**config.mk**
```make
export PLATFORM = asap7
export DESIGN_NAME = uart_tx_fifo
export DESIGN_NICKNAME = d
export VERILOG_FILES = /design/src/rtl/uart_tx_fifo.sv
export SDC_FILE = /design/constraint.sdc
export NUM_CORES = 1
export LEC_CHECK = 0
export ABC_CLOCK_PERIOD_IN_PS = 488
export BUFFER_PORTS_ARGS = -buffer_cell BUFx2_ASAP7_75t_R
export CAP_MARGIN = 20
export CELL_PAD_IN_SITES_DETAIL_PLACEMENT = 1
export CELL_PAD_IN_SITES_GLOBAL_PLACEMENT = 1
export CORE_MARGIN = 2.5
export CORE_UTILIZATION = 50
export CORNER = TC
export CTS_CLUSTER_DIAMETER = 25
export DETAILED_ROUTE_END_ITERATION = 7
export PLACE_DENSITY = 0.84
export SLEW_MARGIN = 5
export SYNTH_ARGS = -nofsm -noshare
export SYNTH_HDL_FRONTEND = slang
export SYNTH_SLANG_ARGS = --single-unit
export TNS_END_PERCENT = 5
```
**constraint.sdc**
```tcl
# times in ps, capacitances in fF
create_clock -name clk -period 488 [get_ports clk]
set_clock_uncertainty 5 [all_clocks]
set_input_delay 97.6 -clock clk [delete_from_list [all_inputs] [get_ports clk]]
set_output_delay 97.6 -clock clk [all_outputs]
set_load 1 [all_outputs]
```
**src/rtl/uart_tx_fifo.sv**
```systemverilog
// UART transmitter with runtime divisor/parity/stop config fed by a small FIFO.
// First start bit one cycle after accept into an idle, empty FIFO; s_ready low only while FIFO full.
module uart_tx_fifo #(
  parameter int DATA_BITS  = 8,
  parameter int DIV_W      = 16,
  parameter int FIFO_DEPTH = 4
) (
  input  logic                          clk,
  input  logic                          rst_n,
  input  logic [DIV_W-1:0]              clk_div,
  input  logic                          parity_en,
  input  logic                          parity_odd,
  input  logic                          stop2,
  input  logic                          s_valid,
  input  logic [DATA_BITS-1:0]          s_data,
  output logic                          s_ready,
  output logic                          tx,
  output logic                          busy,
  output logic [$clog2(FIFO_DEPTH):0]   fifo_level
);

  localparam int                PTR_W    = $clog2(FIFO_DEPTH);
  localparam int                LVL_W    = PTR_W + 1;
  localparam logic [LVL_W-1:0]  FULL_LVL = LVL_W'(FIFO_DEPTH);
  localparam logic [3:0]        LAST_BIT = 4'(DATA_BITS - 1);

  typedef enum logic [2:0] {
    ST_IDLE,
    ST_START,
    ST_DATA,
    ST_PARITY,
    ST_STOP
  } state_t;

  logic [DATA_BITS-1:0] fifo_mem [FIFO_DEPTH];
  logic [DATA_BITS-1:0] fifo_head;
  logic [PTR_W-1:0]     wr_ptr_q, wr_ptr_d;
  logic [PTR_W-1:0]     rd_ptr_q, rd_ptr_d;
  logic [LVL_W-1:0]     level_q, level_d;
  logic                 push;
  logic                 pop;
  logic                 load;
  logic                 bit_end;

  state_t               state_q, state_d;
  logic [DIV_W-1:0]     baud_q, baud_d;
  logic [3:0]           bit_cnt_q, bit_cnt_d;
  logic [DATA_BITS-1:0] shift_q, shift_d;
  logic [DIV_W-1:0]     div_q, div_d;
  logic                 par_en_q, par_en_d;
  logic                 par_bit_q, par_bit_d;
  logic                 stop2_q, stop2_d;
  logic                 tx_q, tx_d;
  logic                 busy_q, busy_d;

  assign s_ready    = (level_q != FULL_LVL);
  assign push       = s_valid && s_ready;
  assign fifo_head  = fifo_mem[rd_ptr_q];
  assign fifo_level = level_q;
  assign tx         = tx_q;
  assign busy       = busy_q;
  assign bit_end    = (baud_q == div_q);

  // Depth is a power of two, so pointers wrap naturally.
  always_comb begin
    wr_ptr_d = push ? wr_ptr_q + PTR_W'(1) : wr_ptr_q;
    rd_ptr_d = pop  ? rd_ptr_q + PTR_W'(1) : rd_ptr_q;
    level_d  = level_q;
    case ({push, pop})
      2'b10:   level_d = level_q + LVL_W'(1);
      2'b01:   level_d = level_q - LVL_W'(1);
      default: level_d = level_q;
    endcase
  end

  always_ff @(posedge clk) begin
    if (push) begin
      fifo_mem[wr_ptr_q] <= s_data;
    end
  end

  always_comb begin
    state_d   = state_q;
    baud_d    = baud_q;
    bit_cnt_d = bit_cnt_q;
    shift_d   = shift_q;
    div_d     = div_q;
    par_en_d  = par_en_q;
    par_bit_d = par_bit_q;
    stop2_d   = stop2_q;
    tx_d      = tx_q;
    busy_d    = busy_q;
    load      = 1'b0;
    pop       = 1'b0;

    case (state_q)
      ST_IDLE: begin
        tx_d   = 1'b1;
        busy_d = 1'b0;
        baud_d = '0;
        if (level_q != '0) begin
          load = 1'b1;
        end
      end

      ST_START: begin
        if (bit_end) begin
          state_d   = ST_DATA;
          tx_d      = shift_q[0];
          baud_d    = '0;
          bit_cnt_d = '0;
        end else begin
          baud_d = baud_q + DIV_W'(1);
        end
      end

      ST_DATA: begin
        if (bit_end) begin
          baud_d = '0;
          if (bit_cnt_q == LAST_BIT) begin
            bit_cnt_d = '0;
            if (par_en_q) begin
              state_d = ST_PARITY;
              tx_d    = par_bit_q;
            end else begin
              state_d = ST_STOP;
              tx_d    = 1'b1;
            end
          end else begin
            bit_cnt_d = bit_cnt_q + 4'd1;
            shift_d   = shift_q >> 1;
            tx_d      = shift_q[1];
          end
        end else begin
          baud_d = baud_q + DIV_W'(1);
        end
      end

      ST_PARITY: begin
        if (bit_end) begin
          state_d   = ST_STOP;
          tx_d      = 1'b1;
          baud_d    = '0;
          bit_cnt_d = '0;
        end else begin
          baud_d = baud_q + DIV_W'(1);
        end
      end

      ST_STOP: begin
        if (bit_end) begin
          baud_d = '0;
          if (stop2_q && (bit_cnt_q == '0)) begin
            bit_cnt_d = 4'd1;
          end else if (level_q != '0) begin
            load = 1'b1;
          end else begin
            state_d = ST_IDLE;
            tx_d    = 1'b1;
            busy_d  = 1'b0;
          end
        end else begin
          baud_d = baud_q + DIV_W'(1);
        end
      end

      default: begin
        state_d = ST_IDLE;
        tx_d    = 1'b1;
        busy_d  = 1'b0;
      end
    endcase

    // Frame start: config is sampled here only, so mid-frame changes wait for the next frame.
    if (load) begin
      pop       = 1'b1;
      shift_d   = fifo_head;
      div_d     = clk_div;
      par_en_d  = parity_en;
      par_bit_d = (^fifo_head) ^ parity_odd;
      stop2_d   = stop2;
      baud_d    = '0;
      bit_cnt_d = '0;
      state_d   = ST_START;
      tx_d      = 1'b0;
      busy_d    = 1'b1;
    end
  end

  always_ff @(posedge clk or negedge rst_n) begin
    if (!rst_n) begin
      wr_ptr_q  <= '0;
      rd_ptr_q  <= '0;
      level_q   <= '0;
      state_q   <= ST_IDLE;
      baud_q    <= '0;
      bit_cnt_q <= '0;
      shift_q   <= '0;
      div_q     <= '0;
      par_en_q  <= 1'b0;
      par_bit_q <= 1'b0;
      stop2_q   <= 1'b0;
      tx_q      <= 1'b1;
      busy_q    <= 1'b0;
    end else begin
      wr_ptr_q  <= wr_ptr_d;
      rd_ptr_q  <= rd_ptr_d;
      level_q   <= level_d;
      state_q   <= state_d;
      baud_q    <= baud_d;
      bit_cnt_q <= bit_cnt_d;
      shift_q   <= shift_d;
      div_q     <= div_d;
      par_en_q  <= par_en_d;
      par_bit_q <= par_bit_d;
      stop2_q   <= stop2_d;
      tx_q      <= tx_d;
      busy_q    <= busy_d;
    end
  end

endmodule

```
==> flow_summary_export.csv, run 1 <==
group,metric,value,unit
status,outcome,"finished, final reports clean",
detailed_routing,wl_m4,86,um
timing,max_slew.worst_pin.slew,182,ps
clock_tree,clock_sinks,91,
critical_path,worst-path-buf-inv,0,
synth,syn_area_per_cell,0.150,um^2
die,fp-row-count,43,
placed_design,port_buffers,35,
placed_design,gp_congestion,0.531,
clock_tree,insertion_delay,66,ps
timing,fin_tns_setup,0,ps
synth,synth_comb_area_leader,"compound AO/OA/AOI/OAI gates",
synth,synthCells,478,
clock_tree,cts_setup_buffers,0,
placed_design,place_hpwl,1000,um
finish,fin_util,57.7,%
finish,area.sequential,31.7,um^2
job,maxCapViolCount,0,
global_route,grtUsageTotal,5.71,%
critical_path,critPathSlowestCell,"DFFASRHQNx1",
synth,synth_cell_type_count,35,
finish,final_cell_mix,"68 x AO21x1, 59 x DFFASRHQNx1, 59 x TIEHIx1, 53 x NOR2x1, 37 x BUFx2",
critical_path,critPathMaxStageDelay,86,ps
critical_path,critPathKind,"flip-flop to flip-flop",
worst_hold_path,hp-start,"clk_div[7]",
global_route,grt_pass1_wl,2160,um
timing,finalMaxSlewViolations,0,
power_and_ir_drop,irDropWorstVdd,4.74,mV
synth,synthesis.area,71.5,um^2
detailed_routing,drtIter0Drc,103,
clock_tree,clkTransAtPathRegs,27,ps
critical_path,r2r_slack,55,ps
die,start_util,51.8,%
critical_path,worstReg2RegStart,"baud_q[0]",
critical_path,arrival,477,ps
synth,ys_ff_latch,91,
placed_design,place_area,78.0,um^2
finish,final_area,79.7,um^2
finish,final_nets,595,
detailed_routing,num_vias,4586,
power_and_ir_drop,power_density,14900,nW/um^2
finish,drive_above_1_share,28.4,%
placed_design,place_ws,62.2,ps
finish,final_common_cell,"AO21x1",
synth,async_reset_ff_share,64.8,%
timing,setup_ws,54.6,ps
timing,fin_crit_sh,88.8,%
clock_tree,clockBufferDepth,2,
die,die_h,17.0,um
detailed_routing,drcViolationCount,0,
critical_path,cp_top_family,"simple AND/OR/NAND/NOR gates",
clock_tree,hold_buffers,0,
detailed_routing,routed_via_density,6.99,
timing,finalHoldViolCount,0,
synth,yosys.area_share.adder,0,%
global_route,first_global_vias,4417,
detailed_routing,drtAntennaViolNets,0,
timing,finalSetupViolations,0,
detailed_routing,dr.pass1.iters,4,
critical_path,crit_required,532,ps
detailed_routing,post_drt_wl_per_cell,2.00,um
critical_path,crit_path_start,"baud_q[0]",
die,die_area,288,um^2
global_route,grt_max_degree,38,
critical_path,crit_chain,"OR4x1, OR4x2, OR4x2, OR3x2, OR4x1, XOR2x2, AND2x4",
worst_hold_path,hold_class,"primary input to flip-flop",
power_and_ir_drop,power,0.00119,W
power_and_ir_drop,p_leak,53.0,nW
detailed_routing,wl_m3,665,um
die,coreArea,138,um^2
synth,ys.flop_type,"DFFASRHQNx1",
finish,antenna_cells,0,
timing,period_minus_slack,433,ps
synth,ys_seq_area_share,44.3,%
timing,rsz0062_at_grt,"no",
critical_path,crit_fanout,6,
clock_tree,htreeDepth,3,
finish,area_growth_syn_to_layout,11.4,%
detailed_routing,wirelength,1310,um
critical_path,end_kind,"flip-flop",
synth,yosysWarnings,1,
synth,synthXorXnorAreaFrac,6.06,%
global_route,grt_overflow_total,0,
clock_tree,ctsResizeCount,0,
die,fp.dieW,17.0,um
synth,synth_compound_area_share,25.9,%
clock_tree,cts-root-buf,"BUFx4",
finish,multi_input_area,36.7,um^2
detailed_routing,wl_m2,511,um
finish,nFillCells,949,
clock_tree,cts_tree,"built",
clock_tree,numCtsBuffers,9,
die,ios,36,
critical_path,start_kind,"flip-flop",
synth,synth-simple-area-share,19.4,%
timing,fmax,2310,MHz
timing,relSlewSlack,43.2,%
==> Yosys cell counts, types with 7 or more instances <==
cell type,n,share of area (%)
OA21x2,12,1.7
AND3x1,22,2.7
AO21x1,68,8.3
OA211x2,14,2.3
NOR2x1,53,6.5
AO211x2,16,5.2
OR3x1,11,1.3
OR2x2,9,1.1
XNOR2x2,24,5.4
AOI21x1,10,1.6
AND4x1,7,1.0
OAI21x1,12,2.0
DFFHQNx1,32,13
AND2x2,19,2.3
AOI211x1,9,2.2
INVx1,25,1.5
DFFASRHQNx1,59,31
NAND2x1,22,2.7
BUFx2,24,2.4
==> stage by stage <==
stage	hold slack [ps]	std cells
after floorplan	49.9	536
after global placement	51.9	640
after detailed placement	51.9	640
after CTS	40.4	656
after global routing	36.5	656
final	43.1	656
==> cell type report <==
type	instances	area share (%)
clock buffer	13	1.81
clock inverter	3	0.311
inverter	25	1.37
multi-input combinational	335	46.1
sequential	91	39.8
tap	86	3.15
tie	59	3.24
timing repair buffer	44	4.27
==> state kept, by name (all words and copies together), names as in the netlist <==
| register | cells |
|---|---|
| div_q | 16 |
| state_q | 3 |
| par_bit_q | 1 |
| fifo_mem | 32 |
| wr_ptr_q | 2 |
| rd_ptr_q | 2 |
| bit_cnt_q | 4 |
| baud_q | 16 |
| busy | 1 |
| fifo_level | 3 |
| par_en_q | 1 |
| shift_q | 8 |
| tx | 1 |
| stop2_q | 1 |
==> path summary, 6_finish.rpt <==
kind | to | cells past startpoint
worst min register to register | busy | 1
min in group asynchronous | div_q[10] | 1
worst max-delay path | baud_q[14] | 7
worst min-delay path | div_q[7] | 2
max in group asynchronous | shift_q[1] | 2
worst max register to register | baud_q[14] | 7
==> power by group <==
part / switching, W / internal [W]
Clock: 0.0000739 / 0.0000556
Combinational: 0.000288 / 0.000312
Sequential: 0.0000944 / 0.000364
Total: 0.000456 / 0.000731
==> metal layers <==
layer | share of wire, % | vias to the layer above | global-route usage [%]
M1 | - | 1785 | -
M2 | 39 | 2569 | 12.4
M3 | 51 | 193 | 11.5
M4 | 6.5 | 39 | 1.62
M5 | 3.8 | 0 | 2.29
M6 | 0 | 0 | 0
M7 | 0 | - | 0
==> logic make-up after synthesis <==
group,after synthesis
xor+xnor,27
flops,91
buf+inv,51
other cells,1
simple gates,154
compound gates,154
No activity file was read; power rests on OpenSTA's default activity.
==> run 2: changes to the inputs <==
--- a/config.mk
+++ b/config.mk
@@ -5,7 +5,7 @@
 export SDC_FILE = /design/constraint.sdc
 export NUM_CORES = 1
 export LEC_CHECK = 0
-export ABC_CLOCK_PERIOD_IN_PS = 488
+export ABC_CLOCK_PERIOD_IN_PS = 410
 export BUFFER_PORTS_ARGS = -buffer_cell BUFx2_ASAP7_75t_R
 export CAP_MARGIN = 20
 export CELL_PAD_IN_SITES_DETAIL_PLACEMENT = 1
==> constraint.sdc (replaced) <==
# times in ps, capacitances in fF
create_clock -name clk -period 410 [get_ports clk]
set_clock_uncertainty 5 [all_clocks]
set_input_delay 82 -clock clk [delete_from_list [all_inputs] [get_ports clk]]
set_output_delay 82 -clock clk [all_outputs]
set_load 1 [all_outputs]
==> flow_summary_export.csv, run 2 (same netlist as run 1, synthesis figures left out) <==
group,metric,value,unit
critical_path,crit_fanout,4,
global_route,grt_overflow_total,0,
die,ios,36,
placed_design,place_hpwl,1050,um
critical_path,r2r_slack,12,ps
finish,drive_above_1_share,30.3,%
detailed_routing,dr.pass1.iters,3,
finish,final_common_cell,"AO21x1",
timing,finalSetupViolations,0,
clock_tree,hold_buffers,0,
placed_design,port_buffers,35,
critical_path,arrival,445,ps
critical_path,critPathMaxStageDelay,71,ps
finish,final_cell_mix,"68 x AO21x1, 59 x DFFASRHQNx1, 59 x TIEHIx1, 53 x NOR2x1, 36 x BUFx2",
power_and_ir_drop,irDropWorstVdd,5.74,mV
global_route,grtUsageTotal,5.92,%
timing,max_slew.worst_pin.slew,154,ps
global_route,first_global_vias,4600,
detailed_routing,routed_via_density,6.98,
finish,antenna_cells,0,
timing,fmax,2510,MHz
finish,fin_util,58.5,%
die,coreArea,138,um^2
clock_tree,numCtsBuffers,9,
job,maxCapViolCount,0,
timing,relSlewSlack,52.0,%
clock_tree,insertion_delay,67,ps
detailed_routing,drcViolationCount,0,
finish,registers.top_by_ff_count,"fifo_mem",
global_route,grt_pass1_wl,2230,um
clock_tree,ctsResizeCount,0,
finish,area_growth_syn_to_layout,12.9,%
finish,final_nets,610,
critical_path,end_kind,"flip-flop",
detailed_routing,wirelength,1370,um
die,start_util,51.8,%
timing,finalMaxSlewViolations,0,
timing,fin_tns_setup,0,ps
worst_hold_path,hold_class,"primary input to async pin",
placed_design,gp_congestion,0.552,
clock_tree,cts-root-buf,"BUFx4",
critical_path,crit_required,457,ps
die,fp.dieW,17.0,um
timing,fin_crit_sh,97.2,%
critical_path,start_kind,"flip-flop",
detailed_routing,drtAntennaViolNets,0,
clock_tree,htreeDepth,3,
clock_tree,cts_tree,"built",
global_route,grt_max_degree,35,
die,die_area,288,um^2
die,die_h,17.0,um
critical_path,critPathKind,"flip-flop to flip-flop",
timing,rsz0062_at_grt,"no",
status,outcome,"finished, final reports clean",
critical_path,crit_chain,"OR4x1, OR4x2, OR4x2, OR3x2, OR4x1, XOR2x2, AND2x4",
detailed_routing,num_vias,4682,
clock_tree,clockBufferDepth,2,
critical_path,critPathSlowestCell,"DFFASRHQNx1",
timing,finalHoldViolCount,0,
die,fp-row-count,43,
finish,largest_reg_flops,32,
clock_tree,clkTransAtPathRegs,29,ps
detailed_routing,post_drt_wl_per_cell,2.04,um
power_and_ir_drop,power_density,17600,nW/um^2
clock_tree,clock_sinks,91,
timing,period_minus_slack,398,ps
detailed_routing,drtIter0Drc,158,
power_and_ir_drop,p_leak,55.0,nW
finish,top_regs,"fifo_mem (32), baud_q (16), div_q (16)",
run 2: changes by cell type in the layout (fill, tap and decap cells not counted):
| cell | delta |
|---|---|
| BUFx8 | -1 |
| BUFx3 | +16 |
| INVx3 | +1 |
| BUFx6f | -1 |
| BUFx10 | -1 |
| BUFx2 | -1 |
| INVx4 | +2 |
run 2: path summary, 6_finish.rpt:
| path | startpoint | endpoint | depth (start not counted) |
|---|---|---|---|
| min | rst_n | div_q[4] | 1 |
| min reg2reg | busy | busy | 1 |
| max in group asynchronous | rst_n | par_en_q | 2 |
| min in group clk | clk_div[5] | div_q[5] | 2 |
| max reg2reg | baud_q[2] | baud_q[14] | 7 |
| max | baud_q[2] | baud_q[14] | 7 |
run 2: stage by stage:
| stage | cell area (um^2) | setup WS, ps | std cells | total power (W) | hold slack [ps] |
|---|---|---|---|---|---|
| 2_1_floorplan | 74.0 | 4.94 | 536 | 0.00119 | 49.9 |
| 3_3_place_gp | 79.1 | 17.7 | 654 | 0.00127 | 52.3 |
| 3_5_place_dp | 79.1 | 13.4 | 654 | 0.00129 | 53.0 |
| 4_1_cts | 80.6 | 7.32 | 670 | 0.00142 | 22.8 |
| 5_1_grt | 80.7 | 4.04 | 671 | 0.00148 | 20.3 |
| 6_report | 80.7 | 11.5 | 671 | 0.00142 | 22.0 |
run 2: area by class of cell:
class,instances,area (um^2)
flip-flops and latches,91,31.7
clock inverters,6,0.496
inverters,25,1.09
tie cells,59,2.58
well taps,86,2.51
clock buffers,10,0.991
multi-input cells,335,36.7
repair buffers,59,4.65
fillers,941,57.2
run 2: report_power, final:
| part | internal, W | leakage (nW) | switching [W] |
|---|---|---|---|
| Combinational | 0.000384 | 36.0 | 0.000359 |
| Clock | 0.0000489 | 1.71 | 0.0000934 |
| Sequential | 0.000433 | 17.3 | 0.000101 |
run 2: layer usage:
metal	GRT usage [%]	wire length (um)
M7	0	0
M6	0	0
M5	2.46	55
M4	1.58	81
M3	12.2	692
M2	12.5	538
run 2: what timing repair did:
item,CTS,global route
hold endpoints to repair,0,0
setup buffers,0,1
endpoints found under the setup margin,0,1
run 2: worst max-delay path: cells and delay by family (launching register included):
family                    cells  cell delay (ps)
xor gates and xnor gates      1               41
and+or+nand+nor               6              265
DFF                           1               71
